This run uses the ASAP7 PDK with modified .lib files. The gates' delay, capacitance and power values were changed, so the results differ from those of the original ASAP7. The other PDK files (.lef, .gds, wire RC) are unchanged.

<file path="config.mk">
export PLATFORM = asap7
export DESIGN_NAME = bank_task_rx
export DESIGN_NICKNAME = d
export VERILOG_FILES = /design/src/rtl/task_icd_pkg.sv /design/src/rtl/bank_task_rx.sv
export SDC_FILE = /design/constraint.sdc
export NUM_CORES = 1
export LEC_CHECK = 0
export ABC_CLOCK_PERIOD_IN_PS = 650
export BUFFER_PORTS_ARGS = -buffer_cell BUFx2_ASAP7_75t_R
export CORE_UTILIZATION = 62
export CORNER = TC
export CTS_CLUSTER_SIZE = 30
export DETAILED_ROUTE_END_ITERATION = 16
export GPL_TIMING_DRIVEN = 0
export PLACE_DENSITY = 0.88
export SLEW_MARGIN = 5
export SYNTH_ARGS = -nofsm -noshare
export SYNTH_HDL_FRONTEND = slang
export SYNTH_SLANG_ARGS = --single-unit
export TC_NLDM_LIB_FILES = /design/modified/asap7sc7p5t_AO_RVT_TT_nldm_211120.lib /design/modified/asap7sc7p5t_INVBUF_RVT_TT_nldm_220122.lib /design/modified/asap7sc7p5t_OA_RVT_TT_nldm_211120.lib /design/modified/asap7sc7p5t_SIMPLE_RVT_TT_nldm_211120.lib /design/modified/asap7sc7p5t_SEQ_RVT_TT_nldm_220123.lib
export TNS_END_PERCENT = 10
</file>
<file path="constraint.sdc">
# times in ps, capacitances in fF
create_clock -name clk -period 650 [get_ports clk]
set_clock_uncertainty 20 [all_clocks]
set_input_delay 65 -clock clk [delete_from_list [all_inputs] [get_ports clk]]
set_output_delay 65 -clock clk [all_outputs]
set_load 5 [all_outputs]
</file>
<file path="src/rtl/task_icd_pkg.sv">
`default_nettype none
// ============================================================================
//  Module      : task_icd_pkg
//  Description : Shared task-interface definitions for the bank task path:
//                header size, response codes, default task ID and a helper
//                that turns a header length into a payload word count.
//  Revision    : 1.0  initial release
// ============================================================================
package task_icd_pkg;

    // Header is two 32-bit words: task ID and length.
    localparam logic [31:0] HEADER_BYTES         = 32'd8;

    // Response codes returned on the outbound stream.
    localparam logic [31:0] TASK_VALID           = 32'd0;
    localparam logic [31:0] HEADER_INVALID       = 32'd1;
    localparam logic [31:0] PAYLOAD_INVALID      = 32'd2;
    localparam logic [31:0] EXE_ERROR            = 32'd3;

    // Task ID recognised by the bank command ingress.
    localparam logic [31:0] BANK_TASK_ID_DEFAULT = 32'h0000_0002;

    // Number of payload words implied by a header length (header excluded).
    function automatic logic [31:0] payload_words(input logic [31:0] len);
        logic [31:0] body;
        body          = len - HEADER_BYTES;
        payload_words = {2'b00, body[31:2]};
    endfunction

endpackage : task_icd_pkg
`default_nettype wire

</file>
<file path="src/rtl/bank_task_rx.sv">
`default_nettype none
// ============================================================================
//  Module      : bank_task_rx
//  Description : Task word ingress for bank_cmd. Parses the two-word header,
//                unpacks up to four bank/value pairs, strobes them to
//                bank_cmd, waits for its response (with timeout) and returns
//                one response word on the outbound stream.
//                Optional statistics counters: define BANK_TASK_RX_STATS_EN.
//  Revision    : 1.0  initial release
// ============================================================================
module bank_task_rx
    import task_icd_pkg::*;
#(
    parameter logic [31:0] BANK_TASK_ID      = BANK_TASK_ID_DEFAULT,
    parameter int          MAX_PAYLOAD_WORDS = 8,
    parameter int          RESP_TIMEOUT      = 2000
) (
    input  logic        clk,
    input  logic        rst_n,
    input  logic        asi_task_valid,
    output logic        asi_task_ready,
    input  logic [31:0] asi_task_data,
    output logic        task_valid,
    output logic [31:0] len_bytes,
    output logic [31:0] bank0,
    output logic [31:0] val0,
    output logic [31:0] bank1,
    output logic [31:0] val1,
    output logic [31:0] bank2,
    output logic [31:0] val2,
    output logic [31:0] bank3,
    output logic [31:0] val3,
    input  logic        resp_valid,
    input  logic [31:0] resp,
    input  logic        aso_resp_ready,
    output logic        aso_resp_valid,
`ifdef BANK_TASK_RX_STATS_EN
    output logic [31:0] stat_task_cnt,
    output logic [31:0] stat_err_cnt,
`endif
    output logic [31:0] aso_resp_data
);

    typedef enum logic [2:0] {
        IDLE      = 3'd0,
        HDR_LEN   = 3'd1,
        PAYLOAD   = 3'd2,
        DRAIN     = 3'd3,
        DISPATCH  = 3'd4,
        WAIT_RESP = 3'd5,
        RESP_OUT  = 3'd6
    } state_t;

    localparam int          NUM_SLOTS = 8;
    localparam logic [31:0] MAX_WORDS = 32'(MAX_PAYLOAD_WORDS);
    // The counter is cleared in DISPATCH and advances once per WAIT_RESP
    // cycle; stopping at RESP_TIMEOUT-2 puts RESP_OUT exactly RESP_TIMEOUT
    // cycles after the DISPATCH cycle.
    localparam logic [31:0] TIMEOUT_LAST = 32'(RESP_TIMEOUT - 2);

    state_t                     state_q, state_d;
    logic                       id_ok_q, id_ok_d;
    logic [31:0]                len_bytes_q, len_bytes_d;
    logic [31:0]                words_q, words_d;
    logic [31:0]                cnt_q, cnt_d;
    logic [NUM_SLOTS-1:0][31:0] slot_q, slot_d;
    logic [31:0]                resp_q, resp_d;

    logic                       w_accept;
    logic                       w_len_bad;
    logic [31:0]                w_len_words;

    // Handshake and strobe outputs decoded from the registered state.
    always_comb begin
        asi_task_ready = 1'b0;
        task_valid     = 1'b0;
        aso_resp_valid = 1'b0;
        case (state_q)
            IDLE, HDR_LEN, PAYLOAD, DRAIN: asi_task_ready = 1'b1;
            DISPATCH:                      task_valid     = 1'b1;
            RESP_OUT:                      aso_resp_valid = 1'b1;
            default: ;
        endcase
    end

    assign w_accept    = asi_task_valid & asi_task_ready;
    assign w_len_words = payload_words(asi_task_data);
    assign w_len_bad   = (asi_task_data < HEADER_BYTES) || (asi_task_data[1:0] != 2'b00);

    // Next-state and datapath update for one task at a time.
    always_comb begin
        state_d     = state_q;
        id_ok_d     = id_ok_q;
        len_bytes_d = len_bytes_q;
        words_d     = words_q;
        cnt_d       = cnt_q;
        slot_d      = slot_q;
        resp_d      = resp_q;
        case (state_q)
            IDLE: begin
                if (w_accept) begin
                    id_ok_d = (asi_task_data == BANK_TASK_ID);
                    state_d = HDR_LEN;
                end
            end
            HDR_LEN: begin
                if (w_accept) begin
                    len_bytes_d = asi_task_data;
                    words_d     = w_len_words;
                    cnt_d       = 32'd0;
                    if (w_len_bad) begin
                        // Length cannot be trusted, so nothing is drained.
                        resp_d  = HEADER_INVALID;
                        state_d = RESP_OUT;
                    end else if (!id_ok_q || (w_len_words > MAX_WORDS)) begin
                        // Length is usable: swallow the body to stay aligned.
                        resp_d  = HEADER_INVALID;
                        state_d = (w_len_words == 32'd0) ? RESP_OUT : DRAIN;
                    end else begin
                        // Slots this task does not write must read as zero.
                        slot_d  = '0;
                        state_d = (w_len_words == 32'd0) ? DISPATCH : PAYLOAD;
                    end
                end
            end
            PAYLOAD: begin
                if (w_accept) begin
                    if (cnt_q < 32'(NUM_SLOTS)) begin
                        slot_d[cnt_q[2:0]] = asi_task_data;
                    end
                    cnt_d = cnt_q + 32'd1;
                    if (cnt_q == words_q - 32'd1) begin
                        state_d = DISPATCH;
                    end
                end
            end
            DRAIN: begin
                if (w_accept) begin
                    cnt_d = cnt_q + 32'd1;
                    if (cnt_q == words_q - 32'd1) begin
                        state_d = RESP_OUT;
                    end
                end
            end
            DISPATCH: begin
                cnt_d   = 32'd0;
                state_d = WAIT_RESP;
            end
            WAIT_RESP: begin
                cnt_d = cnt_q + 32'd1;
                // A response arriving on the timeout cycle takes priority.
                if (resp_valid) begin
                    resp_d  = resp;
                    state_d = RESP_OUT;
                end else if (cnt_q == TIMEOUT_LAST) begin
                    resp_d  = EXE_ERROR;
                    state_d = RESP_OUT;
                end
            end
            RESP_OUT: begin
                if (aso_resp_ready) begin
                    state_d = IDLE;
                end
            end
            default: state_d = IDLE;
        endcase
    end

    // State and datapath registers.
    always_ff @(posedge clk or negedge rst_n) begin
        if (!rst_n) begin
            state_q     <= IDLE;
            id_ok_q     <= 1'b0;
            len_bytes_q <= 32'd0;
            words_q     <= 32'd0;
            cnt_q       <= 32'd0;
            slot_q      <= '0;
            resp_q      <= 32'd0;
        end else begin
            state_q     <= state_d;
            id_ok_q     <= id_ok_d;
            len_bytes_q <= len_bytes_d;
            words_q     <= words_d;
            cnt_q       <= cnt_d;
            slot_q      <= slot_d;
            resp_q      <= resp_d;
        end
    end

    assign len_bytes     = len_bytes_q;
    assign bank0         = slot_q[0];
    assign val0          = slot_q[1];
    assign bank1         = slot_q[2];
    assign val1          = slot_q[3];
    assign bank2         = slot_q[4];
    assign val2          = slot_q[5];
    assign bank3         = slot_q[6];
    assign val3          = slot_q[7];
    assign aso_resp_data = resp_q;

`ifdef BANK_TASK_RX_STATS_EN
    logic [31:0] stat_task_cnt_q, stat_task_cnt_d;
    logic [31:0] stat_err_cnt_q,  stat_err_cnt_d;

    // Count transferred responses and the non-success subset.
    always_comb begin
        stat_task_cnt_d = stat_task_cnt_q;
        stat_err_cnt_d  = stat_err_cnt_q;
        if (aso_resp_valid && aso_resp_ready) begin
            stat_task_cnt_d = stat_task_cnt_q + 32'd1;
            if (resp_q != TASK_VALID) begin
                stat_err_cnt_d = stat_err_cnt_q + 32'd1;
            end
        end
    end

    // Statistics registers, free-running with natural wrap.
    always_ff @(posedge clk or negedge rst_n) begin
        if (!rst_n) begin
            stat_task_cnt_q <= 32'd0;
            stat_err_cnt_q  <= 32'd0;
        end else begin
            stat_task_cnt_q <= stat_task_cnt_d;
            stat_err_cnt_q  <= stat_err_cnt_d;
        end
    end

    assign stat_task_cnt = stat_task_cnt_q;
    assign stat_err_cnt  = stat_err_cnt_q;
`endif

endmodule : bank_task_rx
`default_nettype wire

</file>
<file path="asap7_excerpts/config.mk">
# Excerpt of asap7/config.mk
# The design's config.mk overrides what is set with ?=.
export DONT_USE_CELLS          = *x1p*_ASAP7* *xp*_ASAP7*
export DONT_USE_CELLS          += SDF* ICG*
export IO_PLACER_H             ?= M4
export IO_PLACER_V             ?= M5
export MIN_ROUTING_LAYER       ?= M2
export MIN_CLK_ROUTING_LAYER   ?= M4
export MAX_ROUTING_LAYER       ?= M7
</file>
<file path="asap7_excerpts/tech.lef">
# Excerpt of asap7/lef/asap7_tech_1x_201209.lef
LAYER M2
  TYPE ROUTING ;
  DIRECTION HORIZONTAL ;
  WIDTH 0.018 ;
  PITCH 0.045 0.036 ;
END M2
LAYER M3
  TYPE ROUTING ;
  DIRECTION VERTICAL ;
  PITCH 0.036 ;
  WIDTH 0.018 ;
END M3
LAYER M4
  TYPE ROUTING ;
  DIRECTION HORIZONTAL ;
  PITCH 0.048 ;
  WIDTH 0.024 ;
END M4
LAYER M5
  TYPE ROUTING ;
  DIRECTION VERTICAL ;
  PITCH 0.048 ;
  WIDTH 0.024 ;
END M5
LAYER M6
  TYPE ROUTING ;
  DIRECTION HORIZONTAL ;
  PITCH 0.064 ;
  WIDTH 0.032 ;
END M6
LAYER M7
  TYPE ROUTING ;
  DIRECTION VERTICAL ;
  PITCH 0.064 ;
  WIDTH 0.032 ;
  TYPE ROUTING ;
  DIRECTION VERTICAL ;
END M7
# Excerpt of asap7/lef/asap7sc7p5t_28_R_1x_220121a.lef
SITE asap7sc7p5t
  CLASS CORE ;
  SIZE 0.054 BY 0.270 ;
END asap7sc7p5t
</file>
<file path="asap7_excerpts/setRC.tcl">
# Excerpt of asap7/setRC.tcl
# Resistance in kohm and capacitance in fF, per um of wire. Final timing uses extracted values instead.
set_layer_rc -layer M2 -resistance 4.62311E-02 -capacitance 1.84542E-01
set_layer_rc -layer M3 -resistance 3.63251E-02 -capacitance 1.53955E-01
set_layer_rc -layer M4 -resistance 2.03083E-02 -capacitance 1.89434E-01
set_layer_rc -layer M5 -resistance 1.93005E-02 -capacitance 1.71593E-01
set_layer_rc -layer M6 -resistance 1.18619E-02 -capacitance 1.76146E-01
set_layer_rc -layer M7 -resistance 1.25311E-02 -capacitance 1.47030E-01
set_wire_rc -signal -resistance 3.23151E-02 -capacitance 1.73323E-01
set_wire_rc -clock -resistance 5.13971E-02 -capacitance 1.44549E-01
</file>
<file path="asap7_excerpts/modified/cells.lib">
/* Modified .lib (not the original ASAP7 values) */
/* Excerpt of the modified library that the flow read. It holds, for a selection of cell families,
   the type with the most total area after synthesis of run 1. It also covers part of the worst
   setup path after layout of run 1. Delay tables are given for some arcs of that path, cut to the
   rows and columns near its slews and loads. Of an arc's conditions, only those that set its delay
   on the path are kept. The other tables are samples, cut to their first index points. All files
   have the units and conditions of the first. Other cells, attributes and tables are omitted. */
/* /design/modified/asap7sc7p5t_AO_RVT_TT_nldm_211120.lib (modified) */
library (asap7sc7p5t_AO_RVT_TT_nldm_211120) {
  delay_model : table_lookup;
  capacitive_load_unit (1,ff);
  leakage_power_unit : "1pW";
  time_unit : "1ps";
  voltage_unit : "1V";
  nom_voltage : 0.7;
  lu_table_template (delay_template_7x7_x1) {
    variable_1 : input_net_transition;
    variable_2 : total_output_net_capacitance;
  }
  power_lut_template (power_template_7x7_x1) {
    variable_1 : input_transition_time;
    variable_2 : total_output_net_capacitance;
  }
  cell (AO21x1_ASAP7_75t_R) {
    area : 0.08748;
    leakage_power () {
      value : 132.253;
    }
    pin (Y) {
      direction : output;
      function : "(A1 * A2) + (B)";
      timing () {
        related_pin : "B";
        timing_sense : positive_unate;
        timing_type : combinational;
        when : "(!A1 * A2)";
        cell_fall (delay_template_7x7_x1) {
          index_1 ("10, 20");
          index_2 ("0.72, 1.44, 2.88");
          values ( \
            "23.8231, 27.1187, 32.8033", \
            "26.5868, 29.8605, 35.5545" \
          );
        }
      }
      internal_power () {
        related_pin : "B";
        when : "(!A1 * !A2)";
        rise_power (power_template_7x7_x1) {
          index_1 ("5, 10, 20");
          index_2 ("0.72, 1.44, 2.88");
          values ( \
            "0.0970291, 0.100921, 0.104107", \
            "0.0930355, 0.0967075, 0.100011", \
            "0.0891226, 0.0922173, 0.0963859" \
          );
        }
      }
    }
    pin (A1) {
      direction : input;
      capacitance : 0.417019;
    }
    pin (A2) {
      direction : input;
      capacitance : 0.427515;
    }
    pin (B) {
      direction : input;
      capacitance : 0.428053;
    }
  }
}
/* /design/modified/asap7sc7p5t_INVBUF_RVT_TT_nldm_220122.lib (modified) */
library (asap7sc7p5t_INVBUF_RVT_TT_nldm_211120) {
  lu_table_template (delay_template_7x7_x1) {
    variable_1 : input_net_transition;
    variable_2 : total_output_net_capacitance;
  }
  cell (BUFx2_ASAP7_75t_R) {
    area : 0.0729;
    leakage_power () {
      value : 148.704;
    }
    pin (Y) {
      direction : output;
      function : "A";
    }
    pin (A) {
      direction : input;
      capacitance : 0.550307;
    }
  }
  cell (BUFx3_ASAP7_75t_R) {
    area : 0.08748;
    pin (Y) {
      direction : output;
      function : "A";
      timing () {
        related_pin : "A";
        timing_sense : positive_unate;
        timing_type : combinational;
        cell_fall (delay_template_7x7_x1) {
          index_1 ("10, 20");
          index_2 ("1.44, 2.88");
          values ( \
            "13.5663, 15.2191", \
            "16.2966, 17.9349" \
          );
        }
      }
    }
    pin (A) {
      direction : input;
      capacitance : 0.648478;
    }
  }
  cell (INVx1_ASAP7_75t_R) {
    area : 0.04374;
    leakage_power () {
      value : 43.485;
    }
    pin (Y) {
      direction : output;
      function : "!A";
      timing () {
        related_pin : "A";
        timing_sense : negative_unate;
        timing_type : combinational;
        cell_rise (delay_template_7x7_x1) {
          index_1 ("5, 10");
          index_2 ("0.72, 1.44");
          values ( \
            "6.69994, 9.54601", \
            "8.43838, 11.2674" \
          );
        }
      }
    }
    pin (A) {
      direction : input;
      capacitance : 0.700519;
    }
  }
}
/* /design/modified/asap7sc7p5t_OA_RVT_TT_nldm_211120.lib (modified) */
library (asap7sc7p5t_OA_RVT_TT_nldm_211120) {
  lu_table_template (delay_template_7x7_x1) {
    variable_1 : input_net_transition;
    variable_2 : total_output_net_capacitance;
  }
  cell (OA211x2_ASAP7_75t_R) {
    area : 0.11664;
    pin (Y) {
      direction : output;
      function : "(A1 * B * C) + (A2 * B * C)";
      timing () {
        related_pin : "A2";
        timing_sense : positive_unate;
        timing_type : combinational;
        cell_rise (delay_template_7x7_x1) {
          index_1 ("20, 40, 80, 160");
          index_2 ("1.44, 2.88");
          values ( \
            "19.7938, 22.5453", \
            "23.5014, 26.216", \
            "28.6264, 31.4305", \
            "35.5154, 38.4154" \
          );
        }
      }
    }
    pin (A1) {
      direction : input;
      capacitance : 0.390474;
    }
    pin (A2) {
      direction : input;
      capacitance : 0.413526;
    }
    pin (B) {
      direction : input;
      capacitance : 0.31505;
    }
    pin (C) {
      direction : input;
      capacitance : 0.323563;
    }
  }
  cell (OAI21x1_ASAP7_75t_R) {
    area : 0.11664;
    leakage_power () {
      value : 113.469;
    }
    pin (Y) {
      direction : output;
      function : "(!A1 * !A2) + (!B)";
    }
    pin (A1) {
      direction : input;
      capacitance : 0.88992;
    }
    pin (A2) {
      direction : input;
      capacitance : 0.761998;
    }
    pin (B) {
      direction : input;
      capacitance : 1.00055;
    }
  }
}
/* /design/modified/asap7sc7p5t_SIMPLE_RVT_TT_nldm_211120.lib (modified) */
library (asap7sc7p5t_SIMPLE_RVT_TT_nldm_211120) {
  lu_table_template (delay_template_7x7_x1) {
    variable_1 : input_net_transition;
    variable_2 : total_output_net_capacitance;
  }
  power_lut_template (power_template_7x7_x1) {
    variable_1 : input_transition_time;
    variable_2 : total_output_net_capacitance;
  }
  cell (AND3x1_ASAP7_75t_R) {
    area : 0.08748;
    leakage_power () {
      value : 114.866;
    }
    pin (Y) {
      direction : output;
      function : "(A * B * C)";
    }
    pin (A) {
      direction : input;
      capacitance : 0.460009;
    }
    pin (B) {
      direction : input;
      capacitance : 0.431352;
    }
    pin (C) {
      direction : input;
      capacitance : 0.430786;
    }
  }
  cell (AND5x2_ASAP7_75t_R) {
    area : 0.2916;
    pin (Y) {
      direction : output;
      function : "(A * B * C * D * E)";
      timing () {
        related_pin : "D";
        timing_sense : positive_unate;
        timing_type : combinational;
        cell_rise (delay_template_7x7_x1) {
          index_1 ("10, 20");
          index_2 ("5.76, 11.52, 23.04");
          values ( \
            "49.5945, 62.4574, 85.7418", \
            "51.7573, 64.6137, 87.9075" \
          );
        }
      }
    }
    pin (A) {
      direction : input;
      capacitance : 0.777984;
    }
    pin (B) {
      direction : input;
      capacitance : 0.740197;
    }
    pin (C) {
      direction : input;
      capacitance : 0.762698;
    }
    pin (D) {
      direction : input;
      capacitance : 0.739142;
    }
    pin (E) {
      direction : input;
      capacitance : 0.729249;
    }
  }
  cell (MAJx2_ASAP7_75t_R) {
    area : 0.13122;
    leakage_power () {
      value : 261.533;
    }
    pin (Y) {
      direction : output;
      function : "(A * B) + (A * C) + (B * C)";
      timing () {
        related_pin : "A";
        timing_sense : positive_unate;
        timing_type : combinational;
        cell_rise (delay_template_7x7_x1) {
          index_1 ("5, 10");
          index_2 ("1.44, 2.88, 5.76");
          values ( \
            "17.2271, 20.284, 25.4744", \
            "18.3998, 21.4506, 26.6408" \
          );
        }
      }
    }
    pin (A) {
      direction : input;
      capacitance : 0.597618;
    }
    pin (B) {
      direction : input;
      capacitance : 1.12771;
    }
    pin (C) {
      direction : input;
      capacitance : 0.95901;
    }
  }
  cell (NAND2x1_ASAP7_75t_R) {
    area : 0.08748;
    leakage_power () {
      value : 124.08;
    }
    pin (Y) {
      direction : output;
      function : "(!A) + (!B)";
      timing () {
        related_pin : "A";
        timing_sense : negative_unate;
        timing_type : combinational;
        cell_rise (delay_template_7x7_x1) {
          index_1 ("5, 10, 20");
          index_2 ("0.72, 1.44, 2.88");
          values ( \
            "9.85825, 12.6742, 18.1667", \
            "11.4879, 14.3963, 19.8704", \
            "14.9632, 17.8168, 23.3587" \
          );
        }
      }
    }
    pin (A) {
      direction : input;
      capacitance : 0.782245;
    }
    pin (B) {
      direction : input;
      capacitance : 0.782361;
    }
  }
  cell (NOR2x1_ASAP7_75t_R) {
    area : 0.08748;
    leakage_power () {
      value : 77.9597;
    }
    pin (Y) {
      direction : output;
      function : "(!A * !B)";
      timing () {
        related_pin : "B";
        timing_sense : negative_unate;
        timing_type : combinational;
        cell_fall (delay_template_7x7_x1) {
          index_1 ("10, 20");
          index_2 ("0.72, 1.44, 2.88");
          values ( \
            "8.06419, 10.2721, 14.6359", \
            "10.3971, 13.2023, 17.6816" \
          );
        }
      }
      internal_power () {
        related_pin : "B";
        rise_power (power_template_7x7_x1) {
          index_1 ("5, 10");
          index_2 ("0.72, 1.44");
          values ( \
            "0.177903, 0.18139", \
            "0.172263, 0.177628" \
          );
        }
      }
    }
    pin (A) {
      direction : input;
      capacitance : 1.06144;
    }
    pin (B) {
      direction : input;
      capacitance : 1.07821;
    }
  }
  cell (OR3x1_ASAP7_75t_R) {
    area : 0.08748;
    leakage_power () {
      value : 73.102;
    }
    pin (Y) {
      direction : output;
      function : "(A) + (B) + (C)";
    }
    pin (A) {
      direction : input;
      capacitance : 0.597424;
    }
    pin (B) {
      direction : input;
      capacitance : 0.558593;
    }
    pin (C) {
      direction : input;
      capacitance : 0.558881;
    }
  }
  cell (OR5x1_ASAP7_75t_R) {
    area : 0.11664;
    pin (Y) {
      direction : output;
      function : "(A) + (B) + (C) + (D) + (E)";
      timing () {
        related_pin : "D";
        timing_sense : positive_unate;
        timing_type : combinational;
        cell_fall (delay_template_7x7_x1) {
          index_1 ("5, 10, 20");
          index_2 ("2.88, 5.76");
          values ( \
            "53.6706, 64.9372", \
            "54.7423, 66.0244", \
            "56.6689, 67.934" \
          );
        }
      }
    }
    pin (A) {
      direction : input;
      capacitance : 0.521828;
    }
    pin (B) {
      direction : input;
      capacitance : 0.474364;
    }
    pin (C) {
      direction : input;
      capacitance : 0.472686;
    }
    pin (D) {
      direction : input;
      capacitance : 0.473322;
    }
    pin (E) {
      direction : input;
      capacitance : 0.511003;
    }
  }
  cell (TIEHIx1_ASAP7_75t_R) {
    area : 0.04374;
    leakage_power () {
      value : 0.824223;
    }
    pin (H) {
      direction : output;
      function : "1";
    }
  }
  cell (XNOR2x2_ASAP7_75t_R) {
    area : 0.16038;
    leakage_power () {
      value : 205.787;
    }
    pin (Y) {
      direction : output;
      function : "(A * B) + (!A * !B)";
    }
    pin (A) {
      direction : input;
      capacitance : 0.894843;
    }
    pin (B) {
      direction : input;
      capacitance : 0.86512;
    }
  }
  cell (XOR2x2_ASAP7_75t_R) {
    area : 0.16038;
    pin (Y) {
      direction : output;
      function : "(A * !B) + (!A * B)";
      timing () {
        related_pin : "B";
        timing_sense : negative_unate;
        timing_type : combinational;
        when : "A";
        cell_rise (delay_template_7x7_x1) {
          index_1 ("10, 20, 40");
          index_2 ("1.44, 2.88");
          values ( \
            "32.9039, 36.5429", \
            "36.2298, 39.8683", \
            "41.8711, 45.5727" \
          );
        }
      }
    }
    pin (A) {
      direction : input;
      capacitance : 0.84717;
    }
    pin (B) {
      direction : input;
      capacitance : 0.894269;
    }
  }
}
/* /design/modified/asap7sc7p5t_SEQ_RVT_TT_nldm_220123.lib (modified) */
library (asap7sc7p5t_SEQ_RVT_TT_nldm_220123) {
  lu_table_template (delay_template_7x7) {
    variable_1 : input_net_transition;
    variable_2 : total_output_net_capacitance;
  }
  power_lut_template (passive_power_template_7x1) {
    variable_1 : input_transition_time;
  }
  cell (DFFASRHQNx1_ASAP7_75t_R) {
    area : 0.37908;
    leakage_power () {
      value : 357.808;
    }
    pin (QN) {
      direction : output;
      function : "IQN";
      timing () {
        related_pin : "CLK";
        timing_sense : non_unate;
        timing_type : rising_edge;
        cell_rise (delay_template_7x7) {
          index_1 ("5, 10");
          index_2 ("0.72, 1.44, 2.88");
          values ( \
            "30.7716, 33.8836, 39.001", \
            "31.8064, 34.9174, 40.0382" \
          );
        }
      }
    }
    pin (CLK) {
      direction : input;
      capacitance : 0.388835;
      internal_power () {
        when : "(!D * !RESETN * !SETN * !QN)";
        rise_power (passive_power_template_7x1) {
          index_1 ("5, 10");
          values ( \
            "0.18691, 0.184876" \
          );
        }
      }
    }
    pin (D) {
      direction : input;
      capacitance : 0.47181;
    }
    pin (RESETN) {
      direction : input;
      capacitance : 0.621424;
    }
    pin (SETN) {
      direction : input;
      capacitance : 0.906738;
    }
    ff (IQN,IQNN) {
      clear : "!SETN";
      clocked_on : "CLK";
      next_state : "!D";
      preset : "!RESETN";
    }
  }
}
</file>
# results with the modified .lib
* After elaboration in Yosys (flattened, before gate mapping)
Index checks and enable logic that the tools add are counted.
** Storage, ports and cells
- Flip-flop bits (word level) :: 386
- Input bits :: 69
- Output and inout port bits :: 323
- Word-level logic and storage cells :: 98
** Operators by class
- Add/sub/neg operators :: 3
- Magnitude comparators :: 5
- Equal/unequal tests :: 22
- Muxes and demuxes :: 35
- Bitwise operators :: 1
- Reductions and logical operators :: 18
** Operators by type and width (number)
- 2-to-1 mux 256 bit :: 5
- case mux 256 bit (2 select lines) :: 1
- bitwise mux 256 bit :: 1
- 2-to-1 mux 32 bit :: 8
- case mux 32 bit (4 select lines) :: 1
- demux 32 bit (select 3 bit) :: 1
- < comparator 32 x 4 -> 1 bit, second input constant :: 2
- case mux 32 bit (2 select lines) :: 1
- 2-to-1 mux 3 bit :: 13
- adder 32 x 1 -> 32 bit, second input constant :: 1
- equality test 32 x 11 -> 1 bit, second input constant :: 1
- equality test 32 x 2 -> 1 bit, second input constant :: 1
- equality test 32 bit :: 1
- zero test 32 bit :: 1
- subtractor 32 x 4 -> 32 bit, second input constant :: 1
- subtractor 30 x 1 -> 31 bit, second input constant :: 1
- > comparator 30 x 4 -> 1 bit, second input constant :: 1
- case mux 3 bit (7 select lines) :: 1
- inequality test 2 bit, second input constant :: 10
- equality test 3 bit, second input constant :: 3
- AND reduction 8 bit :: 1
- equality test 3 x 2 -> 1 bit, second input constant :: 2
- inequality test 3 bit, second input constant :: 2
- AND reduction 6 bit :: 1
- other kinds (17) :: 23

* Longest topological paths before layout
Gate-level depths: netlist of run 1.
- Word-level depth :: 8
- Depth in mapped cells :: 13

* Least setup slack after synthesis of run 1
Ideal clock, no wire load.
- Path kind :: in2reg
- Start point :: in asi_task_data[6]
- End point :: reg resp_q[23], in the netlist aso_resp_data[23]
- Library setup time :: 10.9 ps
- Arrival time :: 435.6 ps
- Data required time :: 619.1 ps
- Setup slack :: 183.5 ps
- Stages :: 10
- Path buffers :: 2
- Cell sequence :: OR5x1 -> OR4x2 -> OR4x1 -> XOR2x2 -> AND5x1 -> AND5x2 -> AO21x2 -> BUFx3 -> AO32x1 -> BUFx2
** Between the ends
- Longest elaborated chain between the ends :: 5
- Elaborated cells on any way between the ends :: 10
- Those cells by class :: 1 x add/sub; 2 x order compare; 1 x eq/ne; 3 x mux; 3 x reduce/logical
** Ends and longest elaborated chain
- start, declared :: RTL line bank_task_rx.sv:22 : input logic [31:0] asi_task_data,
- subtractor 32 x 4 -> 32 bit or < comparator 32 x 4 -> 1 bit (tied branches) :: RTL line task_icd_pkg.sv:26, bank_task_rx.sv:88
- > comparator 30 x 4 -> 1 bit or logical OR 1 bit (tied branches) :: RTL line bank_task_rx.sv:115, bank_task_rx.sv:88
- logical OR 1 bit or 2-to-1 mux 32 bit (tied branches) :: RTL line bank_task_rx.sv:115, bank_task_rx.sv:111
- inequality test 3 bit (no source line) or 2-to-1 mux 32 bit (tied branches)
- AND reduction 4 bit (no source line) or case mux 32 bit (2 select lines) (tied branches)
- end signal, assigned :: RTL line bank_task_rx.sv:186 : resp_q <= resp_d;
- end, declared :: RTL line bank_task_rx.sv:67 : logic [31:0] resp_q, resp_d;
Several ways; a longest one is shown, not always the timed one. The select of a mux whose other input is x is not followed.
A chain may end at the register's enable or synchronous reset.

* Final worst setup path of run 1
- Start point :: in asi_task_data[7]
- End point :: reg slot_q (netlist bit val1[11])
** Between the ends
- Longest elaborated chain between the ends :: 5
- Elaborated cells on any way between the ends :: 8
- Those cells by class :: 1 x add/sub; 2 x order compare; 2 x eq/ne; 3 x reduce/logical
** Ends and longest elaborated chain
- subtractor 32 x 4 -> 32 bit :: RTL line task_icd_pkg.sv:26 : body = len - HEADER_BYTES;
- > comparator 30 x 4 -> 1 bit :: RTL line bank_task_rx.sv:115 : end else if (!id_ok_q || (w_len_words > MAX_WORDS)) begin
- logical OR 1 bit :: RTL line bank_task_rx.sv:115
- inequality test 2 bit (no source line)
- AND reduction 6 bit (no source line) (*)
- end signal, assigned :: RTL line bank_task_rx.sv:185 : slot_q <= slot_d;
- end, declared :: RTL line bank_task_rx.sv:66 : logic [NUM_SLOTS-1:0][31:0] slot_q, slot_d;
Mark *: on every way between the ends. The rest lies on a longest branch, timed or not.

* Use of the excerpt's cells after synthesis of run 1
** Cells by type
- DFFASRHQNx1 :: number 385, total area 145.946 µm²
- AO21x1 :: number 310, total area 27.119 µm²
- NOR2x1 :: number 271, total area 23.707 µm²
- BUFx2 :: number 236, total area 17.204 µm²
- BUFx3 :: number 183, total area 16.009 µm²
- INVx1 :: number 362, total area 15.834 µm²
- AND3x1 :: number 88, total area 7.698 µm²
- XNOR2x2 :: number 32, total area 5.132 µm²
- XOR2x2 :: number 27, total area 4.330 µm²
- NAND2x1 :: number 45, total area 3.937 µm²
- OR3x1 :: number 42, total area 3.674 µm²
- OAI21x1 :: number 17, total area 1.983 µm²
- OA211x2 :: number 10, total area 1.166 µm²
- OR5x1 :: number 9, total area 1.050 µm²
- AND5x2 :: number 1, total area 0.292 µm²
- MAJx2 :: number 1, total area 0.131 µm²
- TIEHIx1 :: number 1, total area 0.044 µm²
- other types (23) :: number 251, total area 30.997 µm²
- total :: number 2271, total area 306.253 µm²

* Cell delays on the worst setup path of the routed design of run 1
With extracted wires. A load is pins plus wire; the timer also models wire resistance, so a delay can differ from the table's value at that load.
** Launch
- Path kind :: in2reg
- Input arrival :: 65.0 ps
** Arc by arc
- BUFx2 :: pins A to Y, edge in and out fall to fall, input wire delay 0.0 ps, input slew 0.1 ps, output load 4.63 fF, cell delay 16.2 ps, output arrival 81.2 ps
- OR5x1 :: pins D to Y, edge in and out fall to fall, input wire delay 1.9 ps, input slew 17.5 ps, output load 4.50 fF, cell delay 62.1 ps, output arrival 145.3 ps
- OR4x2 :: pins C to Y, edge in and out fall to fall, input wire delay 0.8 ps, input slew 42.7 ps, output load 6.04 fF, cell delay 61.1 ps, output arrival 207.2 ps
- OR4x1 :: pins D to Y, edge in and out fall to fall, input wire delay 1.4 ps, input slew 33.5 ps, output load 2.73 fF, cell delay 49.1 ps, output arrival 257.7 ps
- XOR2x2 :: pins B to Y, edge in and out fall to rise, input wire delay 0.2 ps, input slew 27.1 ps, output load 0.52 fF, cell delay 35.9 ps, output arrival 293.8 ps
- AND5x1 :: pins E to Y, edge in and out rise to rise, input wire delay 0.0 ps, input slew 8.5 ps, output load 1.09 fF, cell delay 41.4 ps, output arrival 335.2 ps
- AND5x2 :: pins D to Y, edge in and out rise to rise, input wire delay 0.1 ps, input slew 19.0 ps, output load 7.26 fF, cell delay 53.2 ps, output arrival 388.6 ps
- OA211x2 :: pins A2 to Y, edge in and out rise to rise, input wire delay 3.7 ps, input slew 45.4 ps, output load 1.27 fF, cell delay 23.8 ps, output arrival 416.1 ps
- BUFx6f :: pins A to Y, edge in and out rise to rise, input wire delay 0.1 ps, input slew 9.2 ps, output load 15.42 fF, cell delay 16.4 ps, output arrival 432.6 ps
- BUFx12f :: pins A to Y, edge in and out rise to rise, input wire delay 6.8 ps, input slew 29.8 ps, output load 12.80 fF, cell delay 18.1 ps, output arrival 457.5 ps
- NOR2x1 :: pins B to Y, edge in and out rise to fall, input wire delay 2.2 ps, input slew 13.9 ps, output load 0.71 fF, cell delay 8.9 ps, output arrival 468.6 ps
- AO21x1 :: pins B to Y, edge in and out fall to fall, input wire delay 0.1 ps, input slew 11.1 ps, output load 0.92 fF, cell delay 25.0 ps, output arrival 493.7 ps
- BUFx3 :: pins A to Y, edge in and out fall to fall, input wire delay 0.1 ps, input slew 12.4 ps, output load 0.62 fF, cell delay 13.3 ps, output arrival 507.0 ps
** End of the path
- Arrival time :: 507.1 ps
- Data required time :: 689.4 ps
- Setup slack :: 182.3 ps

# results with the modified .lib
==> qor.txt, run 1 <==
============================================================================
Primary FF master, synth                                        DFFASRHQNx1_ASAP7_75t_R
Area share of the largest cell type after synthesis                    47.7%
Fin. Hold Viols                                                            0
Dominant cell type by area after synthesis                      DFFASRHQNx1_ASAP7_75t_R
Max transition margin                                                 -10.4%
Final period demand of the worst path                                 468 ps
Global-route total usage across every layer                            15.5%
Leading cell types by total area after synthesis                DFFASRHQNx1_ASAP7_75t_R (48%), AO21x1_ASAP7_75t_R (8.9%), NOR2x1_ASAP7_75t_R (7.7%), BUFx2_ASAP7_75t_R (5.6%), BUFx3_ASAP7_75t_R (5.2%)
Critical setup path kind                                              in2reg
# setup viols final                                                        0
Fin crit share                                                         72.0%
Via count of the first global-routing pass                             20800
Syn Inst Count                                                          2271
TritonCTS clock tree                                                   built
Wire length of the first global-routing pass                        11600 µm
I/O pin total                                                            392
Critical path peak fanout                                                 10
Post-detailed-placement half-perimeter wirelength                    5700 µm
Maximum number of pins on one net before global-route repair             147
Final count of pins violating max slew                                    37
Upper clock frequency limit                                         2140 MHz
Deepest clock path buffer count                                            3
Count of maximum capacitance violations                                    0
Clk slew on worst S/H paths                                            12 ps
Share of cells above drive strength 1                                  33.4%
Total of buffers placed on input and output ports                        391
Most common cell in the synthesized netlist                     DFFASRHQNx1_ASAP7_75t_R
Sum of overflow across all layers after global routing                     0
Cell Area, Synth                                                     306 µm²
Critical Path Source Type                                          input pin
Number of synthesized register bits                                      385
Worst Tran Pin Value                                                  353 ps
Distinct cell type count of the synthesized netlist                       40
Width of the chip                                                    24.2 µm
Worst Hold Slack                                                     4.70 ps
Sink count of the clock tree                                             385
Antenna Violating Nets Remaining                                           0
Share of the yosys chip area belonging to registers                    47.7%
Total wire length after detailed routing                             7700 µm
Number of filler instances in the final layout                          2231
Non-filler instance count after layout                                  3251
Initial cell density of the core                                       62.3%
Std cell rows                                                             82
Cell count after placement                                              3213
Cell at the root of the clock tree                              BUFx8_ASAP7_75t_R
Core box area                                                        491 µm²
CP endpoint kind                                                        flop
Leak                                                                  311 nW
Per-cell via count in the routed design                                 7.11
Data required time of the worst path                                  689 ps
Mean post-synth cell area                                          0.135 µm²
Gp weighted congestion                                                 0.600
DIE AREA                                                             587 µm²
Violations in the final reports                                 max-slew violations
Sum of negative setup slack                                             0 ps
Unrepaired setup endpoints after global routing                        false
Nets@finish                                                             3143
Type of the tightest min-delay check                                  in2reg
ANT cells                                                                  0
Number of design rule violations left after detail routing                 0
Die outline height                                                   24.2 µm
Level count of the clock H-tree                                            1
Setup Fix Bufs, Post-CTS                                                   0
Wire length per cell                                                 2.37 µm
First DRT Iteration DRCs                                                 678
Worst endpoint data arrival time                                      507 ps
Detailed-router iteration count before antenna repair                      4
Number of warnings printed during yosys synthesis                          1
Most common library cells after synthesis                       DFFASRHQNx1_ASAP7_75t_R (385), INVx1_ASAP7_75t_R (362), AO21x1_ASAP7_75t_R (310)
Result of the run                                               finished with violations
Layout overhead on the synthesized area                                19.4%
Highest ir drop seen on vdd                                        0.00466 V
Total via count after detailed routing                                 23100
Clock network latency to the later pin of the worst-skew pair          70 ps
Total Power Consumption                                              3.07 mW
Number of buffers created by CTS                                          20
Pwr dens                                                         8410 nW/µm²
Async S/R FF share, synth                                               100%
============================================================================
[through the flow]
stage | util, % | area (µm²) | setup WS (ps)
2_1_floorplan | - | 323 | 183
3_3_place_gp | 72.5 | 356 | 75.0
3_5_place_dp | 72.8 | 358 | 129
4_1_cts | 74.4 | 366 | 192
5_1_grt | 74.4 | 366 | 180
6_report | 74.4 | 366 | 182
[cell type report]
class | count | area (µm²) | share of cell area (%)
buffer | 449 | 39.7 | 10.9
timing repair buffer | 397 | 30.1 | 8.24
tie | 385 | 16.8 | 4.60
clock buffer | 28 | 7.17 | 1.96
clock inverter | 7 | 0.627 | 0.171
multi-input combinational | 1074 | 105 | 28.6
sequential | 385 | 146 | 39.9
tap | 164 | 4.78 | 1.31
inverter | 362 | 15.8 | 4.33
[per-layer routing]
layer / routed length, µm / vias to the layer above / share of wire [%] / GRT usage (%)
M7: 1 / - / 0.013 / 0
M6: 7 / 2 / 0.091 / 0.138
M5: 278 / 6 / 3.6 / 3.23
M4: 1320 / 263 / 17 / 5.02
M3: 3780 / 2328 / 49 / 32.1
M2: 2320 / 12400 / 30 / 35.9
M1: - / 8084 / - / -
[worst paths after layout]
| kind | startpoint | endpoint | slack [ps] | depth (start not counted) |
|---|---|---|---|---|
| worst min register to register | id_ok_q | id_ok_q | 12 | 1 |
| max in group asynchronous | rst_n | bank3[12] | 314 | 5 |
| worst max-delay path | asi_task_data[7] | val1[11] | 182 | 13 |
| worst max register to register | state_q[0] | cnt_q[31] | 248 | 11 |
| min in group asynchronous | rst_n | aso_resp_data[24] | 10 | 3 |
| worst min-delay path | asi_task_data[20] | words_q[19] | 5 | 3 |
[where the power goes]
group	switching, mW	internal (mW)
clock	0.227	0.219
sequential	0.227	0.663
combinational	0.926	0.813
total	1.38	1.69
[what timing repair did]
item | CTS | global route
hold buffers | 3 | 0
hold endpoints to repair | 22 | 0
resized for setup | 0 | 0
[kinds of logic (layout without fill, tap and decap cells)]
family                     after synthesis  count (layout)  share of synthesized area (%)
and+or+nand+nor                        587             587                           17.5
buffers and inverters                  811            1243                           18.1
DFF                                    385             385                           47.7
other                                    1             385                         0.0143
adders and majority gates                1               1                         0.0428
xor gates and xnor gates                59              59                           3.09
AOI/OAI and AO/OA                      427             427                           13.5
[flip-flops by register name (all words and copies together), names as in the netlist]
name,cells
len_bytes,32
state_q,3
bank0,32
bank1,32
cnt_q,32
words_q,29
val3,32
bank3,32
bank2,32
val1,32
val2,32
id_ok_q,1
aso_resp_data,32
val0,32
[critical path: stages]
cell and delay (ps):
BUFx2_ASAP7_75t_R 16, OR5x1_ASAP7_75t_R 62, OR4x2_ASAP7_75t_R 61, OR4x1_ASAP7_75t_R 49
XOR2x2_ASAP7_75t_R 36, AND5x1_ASAP7_75t_R 41, AND5x2_ASAP7_75t_R 53, OA211x2_ASAP7_75t_R 24
BUFx6f_ASAP7_75t_R 16, BUFx12f_ASAP7_75t_R 18, NOR2x1_ASAP7_75t_R 9, AO21x1_ASAP7_75t_R 25
BUFx3_ASAP7_75t_R 13
[layout by cell type (no fill, tap or decap), types with 18 or more instances in the layout]
cell type / synthesis / routed
BUFx2_ASAP7_75t_R: 236 / 631
DFFASRHQNx1_ASAP7_75t_R: 385 / 385
TIEHIx1_ASAP7_75t_R: 1 / 385
INVx1_ASAP7_75t_R: 362 / 364
AO21x1_ASAP7_75t_R: 310 / 310
NOR2x1_ASAP7_75t_R: 271 / 271
BUFx3_ASAP7_75t_R: 183 / 183
AND3x1_ASAP7_75t_R: 88 / 88
NAND2x1_ASAP7_75t_R: 45 / 45
OR3x1_ASAP7_75t_R: 42 / 42
AND2x2_ASAP7_75t_R: 36 / 36
AO32x1_ASAP7_75t_R: 34 / 34
XNOR2x2_ASAP7_75t_R: 32 / 32
AND4x1_ASAP7_75t_R: 27 / 27
XOR2x2_ASAP7_75t_R: 27 / 27
OR4x1_ASAP7_75t_R: 25 / 25
OA21x2_ASAP7_75t_R: 19 / 19
OR2x2_ASAP7_75t_R: 18 / 18
BUFx12f_ASAP7_75t_R: 18 / 18
BUFx16f_ASAP7_75t_R: 0 / 18
Power figures use the tool's default switching activity.
==> run 2: changes to the inputs <==
--- a/config.mk
+++ b/config.mk
@@ -5,14 +5,15 @@
 export SDC_FILE = /design/constraint.sdc
 export NUM_CORES = 1
 export LEC_CHECK = 0
-export ABC_CLOCK_PERIOD_IN_PS = 650
+export ABC_AREA = 1
+export ABC_CLOCK_PERIOD_IN_PS = 380
 export BUFFER_PORTS_ARGS = -buffer_cell BUFx2_ASAP7_75t_R
-export CORE_UTILIZATION = 62
+export CORE_UTILIZATION = 53
 export CORNER = TC
 export CTS_CLUSTER_SIZE = 30
 export DETAILED_ROUTE_END_ITERATION = 16
 export GPL_TIMING_DRIVEN = 0
-export PLACE_DENSITY = 0.88
+export PLACE_DENSITY = 0.79
 export SLEW_MARGIN = 5
 export SYNTH_ARGS = -nofsm -noshare
 export SYNTH_HDL_FRONTEND = slang
==> constraint.sdc (replaced) <==
# times in ps, capacitances in fF
create_clock -name clk -period 380 [get_ports clk]
set_clock_uncertainty 20 [all_clocks]
set_input_delay 38 -clock clk [delete_from_list [all_inputs] [get_ports clk]]
set_output_delay 38 -clock clk [all_outputs]
set_load 5 [all_outputs]
# results with the modified .lib
==> run 2 against run 1 <==
The run now ends clean. Clock power up 67%. Via count grew 19%. Register-to-register slack lost 240 ps. Largest cell class is now multi-input combinational cells. Cell count up 15%. Sequential cell count stayed put. Worst setup slack got worse by 180 ps. Sequential share of layout area shrank 4.7 points. Combinational power is 44% higher. Largest power group unchanged.
==> qor.txt, run 2 <==
============================================================================
Result of the run                                                  completed   was finished with violations
I/O pin total                                                            392   unchanged
Die outline height                                                   27.7 µm   was 24.2 µm
Fraction of power spent switching nets                                 52.6%   was 44.9%
Crit Reg-Reg Startpoint                                             cnt_q[1]   was state_q[0]
DIE AREA                                                             765 µm²   was 587 µm²
Register area                                                        146 µm²   unchanged
Combinational group share of total power                               59.4%   was 56.6%
Leak                                                                  331 nW   was 311 nW
Internal power                                                       1.99 mW   was 1.69 mW
Path length in cells of the critical path                                 14   was 13
Area of all placed cells without fillers                             415 µm²   was 366 µm²
Width of the chip                                                    27.7 µm   was 24.2 µm
Cell Area, Synth                                                     349 µm²   was 306 µm²
Uppermost layer routed                                                    M5   was M7
Critical Path Max Stage Delay                                          46 ps   was 62 ps
CP endpoint kind                                                        flop   unchanged
Commonest cells after routing, fill and taps aside              BUFx2_ASAP7_75t_R (640), OAI21x1_ASAP7_75t_R (607), INVx1_ASAP7_75t_R (487)   was BUFx2_ASAP7_75t_R (631), DFFASRHQNx1_ASAP7_75t_R (385), TIEHIx1_ASAP7_75t_R (385)
M2 layer wirelength in the final routing                             3020 µm   was 2320 µm
Fin crit share                                                         99.2%
Final count of pins violating max slew                                     0   was 37
Critical setup path kind                                             reg2reg   was in2reg
Fin. Hold Viols                                                            0   unchanged
Net load switching power                                             2.21 mW   was 1.38 mW
Via count of the first global-routing pass                             24100   was 20800
Async S/R FF share, synth                                               100%   unchanged
Cell occurring most often along the worst timing path           NOR2x1_ASAP7_75t_R
Sum of overflow across all layers after global routing                     0   unchanged
Upper clock frequency limit                                         2650 MHz
Initial cell density of the core                                       53.7%   was 62.3%
Count of maximum capacitance violations                                    0   unchanged
Primary FF master, synth                                        DFFASRHQNx1_ASAP7_75t_R   unchanged
Worst path top cell family by delay                             simple AND/OR/NAND/NOR gates   unchanged
Antenna Violating Nets Remaining                                           0   unchanged
Area occupied by multi-input gates                                   160 µm²   was 105 µm²
ANT cells                                                                  0   unchanged
Wire length per cell                                                 2.54 µm   was 2.37 µm
Unrepaired setup endpoints after global routing                         true   was false
Critical path peak fanout                                                  6   was 10
Worst endpoint data arrival time                                      410 ps   was 507 ps
Max stage delay cell, worst path                                DFFASRHQNx1_ASAP7_75t_R   was OR5x1_ASAP7_75t_R
Max transition margin                                                  14.9%   was -10.4%
Detailed-router iteration count before antenna repair                      4   unchanged
Sink count of the clock tree                                             385   unchanged
Most common library cells after synthesis                       OAI21x1_ASAP7_75t_R (607), INVx1_ASAP7_75t_R (484), DFFASRHQNx1_ASAP7_75t_R (385)   was DFFASRHQNx1_ASAP7_75t_R (385), INVx1_ASAP7_75t_R (362), AO21x1_ASAP7_75t_R (310)
First DRT Iteration DRCs                                                 545   was 678
Proportion of power drawn by the clock network                         17.8%   was 14.5%
Total Power Consumption                                              4.20 mW   was 3.07 mW
Level count of the clock H-tree                                            1   unchanged
Non-filler instance count after layout                                  3742   was 3251
Total of buffers placed on input and output ports                        389   was 391
Area share of the largest cell type after synthesis                    41.8%   was 47.7%
Share of the yosys chip area belonging to registers                    41.8%   was 47.7%
Mean post-synth cell area                                          0.133 µm²   was 0.135 µm²
Deepest clock path buffer count                                            3   unchanged
Critical Path Source Type                                               flop   was input pin
Layout overhead on the synthesized area                                18.9%   was 19.4%
Std cell rows                                                             94   was 82
Sum of negative setup slack                                             0 ps   unchanged
Type of the tightest min-delay check                                in2async   was in2reg
TritonCTS clock tree                                                   built   unchanged
End of the worst register-to-register path                         cnt_q[23]   was cnt_q[31]
Per-cell via count in the routed design                                 7.32   was 7.11
Worst Hold Slack                                                    0.803 ps   was 4.70 ps
Leading cell types by total area after synthesis                DFFASRHQNx1_ASAP7_75t_R (42%), OAI21x1_ASAP7_75t_R (20%), OR3x1_ASAP7_75t_R (6.8%), INVx1_ASAP7_75t_R (6.1%), BUFx2_ASAP7_75t_R (3.9%)   was DFFASRHQNx1_ASAP7_75t_R (48%), AO21x1_ASAP7_75t_R (8.9%), NOR2x1_ASAP7_75t_R (7.7%), BUFx2_ASAP7_75t_R (5.6%), BUFx3_ASAP7_75t_R (5.2%)
Cell at the root of the clock tree                              BUFx8_ASAP7_75t_R   unchanged
Wire length of the first global-routing pass                        14000 µm   was 11600 µm
Most common library cell in the layout ignoring fill and taps   BUFx2_ASAP7_75t_R   unchanged
Global-route total usage across every layer                            14.6%   was 15.5%
Data required time of the worst path                                  413 ps   was 689 ps
Dominant cell type by area after synthesis                      DFFASRHQNx1_ASAP7_75t_R   unchanged
Flop2flop setup slack                                                   3 ps   was 248 ps
Clock network latency to the later pin of the worst-skew pair          69 ps   was 70 ps
Total wire length after detailed routing                             9500 µm   was 7700 µm
Number of synthesized register bits                                      385   unchanged
Cell count after placement                                              3641   was 3213
Pwr dens                                                        10100 nW/µm²   was 8410 nW/µm²
Sequential share of power                                              22.8%   was 28.9%
Placed inst area                                                     402 µm²   was 358 µm²
Number of design rule violations left after detail routing                 0   unchanged
Clk slew on worst S/H paths                                            14 ps   was 12 ps
Maximum number of pins on one net before global-route repair             139   was 147
# setup viols final                                                        0   unchanged
Wire length on M3                                                    4760 µm   was 3780 µm
Gp weighted congestion                                                 0.617   was 0.600
Highest ir drop seen on vdd                                        0.00477 V   was 0.00466 V
Depth of the most critical reg-to-reg path                                14   was 11
Core box area                                                        650 µm²   was 491 µm²
Nets@finish                                                             3562   was 3143
Distinct cell type count of the synthesized netlist                       35   was 40
Worst Tran Pin Value                                                  272 ps   was 353 ps
Launch point of the critical path                                   cnt_q[1]   was asi_task_data[7]
Final period demand of the worst path                                 377 ps
Syn Inst Count                                                          2629   was 2271
Last element of the critical path                                  cnt_q[23]   was val1[11]
Most common cell in the synthesized netlist                     OAI21x1_ASAP7_75t_R   was DFFASRHQNx1_ASAP7_75t_R
Total via count after detailed routing                                 27400   was 23100
Post-detailed-placement half-perimeter wirelength                    7270 µm   was 5700 µm
Worst path buffer plus inverter count                                      2   was 4
Number of warnings printed during yosys synthesis                          1   unchanged
Share of cells above drive strength 1                                  25.2%   was 33.4%
Number of filler instances in the final layout                          3419   was 2231
Cell Chain, Critical Path                                       INVx1, NAND2x1, NOR2x1, NAND2x1, INVx1, AND4x1, NAND3x1, NOR2x1, NAND2x2, NOR2x1, NAND2x2, AND2x2, OAI21x1, OAI21x1   was BUFx2, OR5x1, OR4x2, OR4x1, XOR2x2, AND5x1, AND5x2, OA211x2, BUFx6f, BUFx12f, NOR2x1, AO21x1, BUFx3
Number of buffers created by CTS                                          21   was 20
M4 WL post-DR                                                        1450 µm   was 1320 µm
============================================================================
==> run 2: repair_timing <==
item | 4_1_cts | 5_1_grt
resized for setup | 0 | 3
hold buffers | 63 | 1
setup endpoints to repair | 0 | 6
endpoints found under the hold margin | 131 | 1
setup buffers | 0 | 1
==> run 2: power by group through the flow <==
stage / clock [mW] / combinational [mW] / sequential (mW)
floorplan: 0 / 1.94 / 0.951
global placement: 0 / 2.43 / 0.969
detailed placement: 0 / 2.46 / 0.971
CTS: 0.745 / 2.48 / 0.960
global route: 0.775 / 2.59 / 0.972
finish: 0.746 / 2.50 / 0.959
==> run 2: layout make-up <==
class	count	area share, %
well taps	236	1.66
clock inverters	13	0.264
inverters	485	5.12
multi-input cells	1513	38.7
plain buffers	245	5.15
flip-flops and latches	385	35.2
repair buffers	457	8.32
tie cells	385	4.06
clock buffers	23	1.59
==> run 2: cells by family after synthesis <==
group	count (synthesis)	share of synthesized area, %
buffers and inverters	730	12.2
XOR/XNOR	39	1.79
flip-flops	385	41.8
AND/OR/NAND/NOR	736	20.3
AO/OA/AOI/OAI	738	23.9
other	1	0.0125
==> run 2: how the worst min path moves through the flow <==
stage / startpoint / end / slack [ps]
after global routing: asi_task_data[3] / words_q[1] / 1
after detailed placement: words_q[9] / words_q[9] / 18
final: rst_n / val1[13] / 0.8
after CTS: asi_task_data[24] / words_q[23] / 0.5
after global placement: aso_resp_data[0] / aso_resp_data[0] / 17
after floorplan: rst_n / aso_resp_data[0] / 5
==> run 2: routing by layer <==
metal	vias to the layer above	GRT usage, %
M1	9681	-
M2	15100	33.7
M3	2375	30.7
M4	278	4.63
M5	0	2.42
M6	0	0
M7	-	0
==> run 2: stage by stage <==
step	util [%]	setup slack, ps
after floorplan	-	48.3
after global placement	61.7	-165
after detailed placement	61.9	-15.0
after CTS	63.8	3.72
after global routing	63.9	-0.176
final	63.9	2.96
==> run 2: worst reg2reg max path: cells and delay by family (launching register included) <==
family / cells / stage delay, ps
compound gates: 2 / 15
flops: 1 / 46
simple gates: 10 / 245
buf+inv: 2 / 35
==> run 3: changes to the inputs <==
--- a/config.mk
+++ b/config.mk
@@ -8,12 +8,14 @@
 export ABC_AREA = 1
 export ABC_CLOCK_PERIOD_IN_PS = 380
 export BUFFER_PORTS_ARGS = -buffer_cell BUFx2_ASAP7_75t_R
+export CORE_ASPECT_RATIO = 1.25
 export CORE_UTILIZATION = 53
 export CORNER = TC
 export CTS_CLUSTER_SIZE = 30
 export DETAILED_ROUTE_END_ITERATION = 16
 export GPL_TIMING_DRIVEN = 0
 export PLACE_DENSITY = 0.79
+export SETUP_SLACK_MARGIN = 5.0
 export SLEW_MARGIN = 5
 export SYNTH_ARGS = -nofsm -noshare
 export SYNTH_HDL_FRONTEND = slang
==> constraint.sdc (replaced) <==
# times in ps, capacitances in fF
create_clock -name clk -period 380 [get_ports clk]
set_clock_uncertainty 20 [all_clocks]
set_input_delay 38 -clock clk [delete_from_list [all_inputs] [get_ports clk]]
set_output_delay 38 -clock clk [all_outputs]
set_load 1 [all_outputs]
# results with the modified .lib
==> run 3 against run 2 <==
Wire length grew 2.4%. Clock-buffer cell count grew 1. Register-to-register slack gained 8 ps. Combinational power shrank 12%. Fmax grew 2.3%. Die area is essentially flat. Critical endpoint is now cnt_q[24]. Non-clock buffer count grew 1. Core utilization shrank 0.079 points. Critical path type unchanged. Largest power group unchanged. Largest cell class unchanged.
==> qor.txt, run 3 (synthesis gave the netlist of run 2 again) <==
============================================================================
Critical path peak fanout                                                  6   unchanged
Wire length of the first global-routing pass                        14200 µm   was 14000 µm
Worst Tran Pin Value                                                  212 ps   was 272 ps
Nets@finish                                                             3562   unchanged
Pwr dens                                                         9450 nW/µm²   was 10100 nW/µm²
Clock network latency to the later pin of the worst-skew pair          69 ps   about the same
Upper clock frequency limit                                         2710 MHz   was 2650 MHz
Fin crit share                                                         97.0%   was 99.2%
Data required time of the worst path                                  415 ps   was 413 ps
Setup Fix Bufs, Post-CTS                                                   0   unchanged
Highest ir drop seen on vdd                                        0.00430 V   was 0.00477 V
Wire length per cell                                                 2.62 µm   was 2.54 µm
Worst endpoint data arrival time                                      404 ps   was 410 ps
Critical setup path kind                                             reg2reg   unchanged
Cell Chain, Critical Path                                       INVx1, NAND2x1, NOR2x1, NAND2x1, INVx1, AND4x1, NAND3x1, NOR2x1, NAND2x2, NOR2x1, NAND2x2, AND2x2, OAI21x1, OAI21x1   unchanged
Number of buffers created by CTS                                          20   was 21
Non-filler instance count after layout                                  3716   was 3742
Final period demand of the worst path                                 369 ps   was 377 ps
Sum of overflow across all layers after global routing                     0   unchanged
DIE AREA                                                             765 µm²   about the same
Total via count after detailed routing                                 27600   was 27400
Global-route total usage across every layer                            14.9%   was 14.6%
Detailed-router iteration count before antenna repair                      6   was 4
Sink count of the clock tree                                             385   unchanged
End of the worst register-to-register path                         cnt_q[24]   was cnt_q[23]
Unrepaired setup endpoints after global routing                         true   unchanged
Last element of the critical path                                  cnt_q[24]   was cnt_q[23]
Final count of pins violating max slew                                     0   unchanged
Worst Hold Slack                                                     4.20 ps   was 0.803 ps
Final WS setup                                                       11.4 ps   was 2.96 ps
Die outline height                                                   30.7 µm   was 27.7 µm
Layout overhead on the synthesized area                                18.7%   was 18.9%
CP endpoint kind                                                        flop   unchanged
Leak                                                                  331 nW   about the same
Most common library cell in the layout ignoring fill and taps   BUFx2_ASAP7_75t_R   unchanged
Critical Path Max Stage Delay                                          45 ps   was 46 ps
First DRT Iteration DRCs                                                 580   was 545
Wire length on M3                                                    4850 µm   was 4760 µm
Flop2flop setup slack                                                  11 ps   was 3 ps
TritonCTS clock tree                                                   built   unchanged
Final core area utilization                                            63.8%   was 63.9%
Per-cell via count in the routed design                                 7.43   was 7.32
Deepest clock path buffer count                                            3   unchanged
Antenna Violating Nets Remaining                                           0   unchanged
Commonest cells after routing, fill and taps aside              BUFx2_ASAP7_75t_R (642), OAI21x1_ASAP7_75t_R (607), INVx1_ASAP7_75t_R (486)   was BUFx2_ASAP7_75t_R (640), OAI21x1_ASAP7_75t_R (607), INVx1_ASAP7_75t_R (487)
Fin. Hold Viols                                                            0   unchanged
Width of the chip                                                    24.9 µm   was 27.7 µm
Worst path buffer plus inverter count                                      2   unchanged
Worst path top cell family by delay                             simple AND/OR/NAND/NOR gates   unchanged
Core box area                                                        649 µm²   was 650 µm²
Total wire length after detailed routing                             9730 µm   was 9500 µm
M2 layer wirelength in the final routing                             2920 µm   was 3020 µm
Max transition margin                                                  33.6%   was 14.9%
Std cell rows                                                            105   was 94
Clk slew on worst S/H paths                                            13 ps   was 14 ps
ANT cells                                                                  0   unchanged
Level count of the clock H-tree                                            1   unchanged
Placed inst area                                                     402 µm²   about the same
Count of maximum capacitance violations                                    0   unchanged
I/O pin total                                                            392   unchanged
Crit Reg-Reg Startpoint                                             cnt_q[1]   unchanged
Initial cell density of the core                                       53.7%   about the same
Cell occurring most often along the worst timing path           NOR2x1_ASAP7_75t_R   unchanged
Max stage delay cell, worst path                                DFFASRHQNx1_ASAP7_75t_R   unchanged
Share of cells above drive strength 1                                  25.2%   unchanged
Via count of the first global-routing pass                             24500   was 24100
Total of buffers placed on input and output ports                        389   unchanged
Number of design rule violations left after detail routing                 0   unchanged
# setup viols final                                                        0   unchanged
Gp weighted congestion                                                 0.637   was 0.617
Maximum number of pins on one net before global-route repair             127   was 139
Pre-CTS setup slack                                                 -18.3 ps   was -15.0 ps
Total Power Consumption                                              3.91 mW   was 4.20 mW
Cell count after placement                                              3615   was 3641
Post-detailed-placement half-perimeter wirelength                    7420 µm   was 7270 µm
Type of the tightest min-delay check                                  in2reg   was in2async
Path length in cells of the critical path                                 14   unchanged
Depth of the most critical reg-to-reg path                                14   unchanged
M4 WL post-DR                                                        1540 µm   was 1450 µm
Cell at the root of the clock tree                              BUFx8_ASAP7_75t_R   unchanged
Launch point of the critical path                                   cnt_q[1]   unchanged
Result of the run                                                  completed   unchanged
Sum of negative setup slack                                             0 ps   unchanged
Area of all placed cells without fillers                             414 µm²   was 415 µm²
Critical Path Source Type                                               flop   unchanged
============================================================================
-- run 3: how the worst min path moves through the flow --
stage	cells after the start	from	endpoint	slack [ps]
2_1_floorplan	0	rst_n	aso_resp_data[0]	5
3_3_place_gp	1	aso_resp_data[0]	aso_resp_data[0]	17
3_5_place_dp	1	aso_resp_data[0]	aso_resp_data[0]	18
4_1_cts	5	asi_task_data[8]	words_q[6]	0.1
5_1_grt	4	asi_task_data[30]	len_bytes[30]	1
6_report	4	asi_task_data[16]	words_q[14]	4
-- run 3: cell type report --
type	instances	area (µm²)
Tap cell	210	6.12
Tie cell	385	16.8
Clock buffer	24	6.66
Buffer	245	21.4
Fill cell	3346	235
Inverter	485	21.2
Sequential cell	385	146
Clock inverter	11	0.831
Multi-Input combinational cell	1513	160
Timing Repair Buffer	458	34.7
-- run 3: report_power, final --
part	total, mW	internal (mW)	switching (mW)
clock network	0.750	0.354	0.396
logic	2.21	0.817	1.39
registers	0.957	0.818	0.139
total	3.91	1.99	1.92
-- run 3: worst reg2reg max path: stages, from the launching register on --
cell,delay [ps]
DFFASRHQNx1_ASAP7_75t_R,45
INVx1_ASAP7_75t_R,20
NAND2x1_ASAP7_75t_R,23
NOR2x1_ASAP7_75t_R,25
NAND2x1_ASAP7_75t_R,20
INVx1_ASAP7_75t_R,14
AND4x1_ASAP7_75t_R,23
NAND3x1_ASAP7_75t_R,30
NOR2x1_ASAP7_75t_R,31
NAND2x2_ASAP7_75t_R,23
NOR2x1_ASAP7_75t_R,24
NAND2x2_ASAP7_75t_R,22
AND2x2_ASAP7_75t_R,24
OAI21x1_ASAP7_75t_R,7
OAI21x1_ASAP7_75t_R,8
-- run 3: repair_timing --
action	CTS	global route
hold endpoints to repair	138	0
endpoints found under the setup margin	0	6
hold buffers	66	0
-- run 3: per-layer routing --
metal  up-vias  share of wire [%]  track usage [%]
M4         302                 16             5.44
M1        9682                  -                -
M6           0                  0                0
M2       15200                 30             32.5
M3        2446                 50             31.2
M7           -                  0                0
M5           4                4.3             3.91
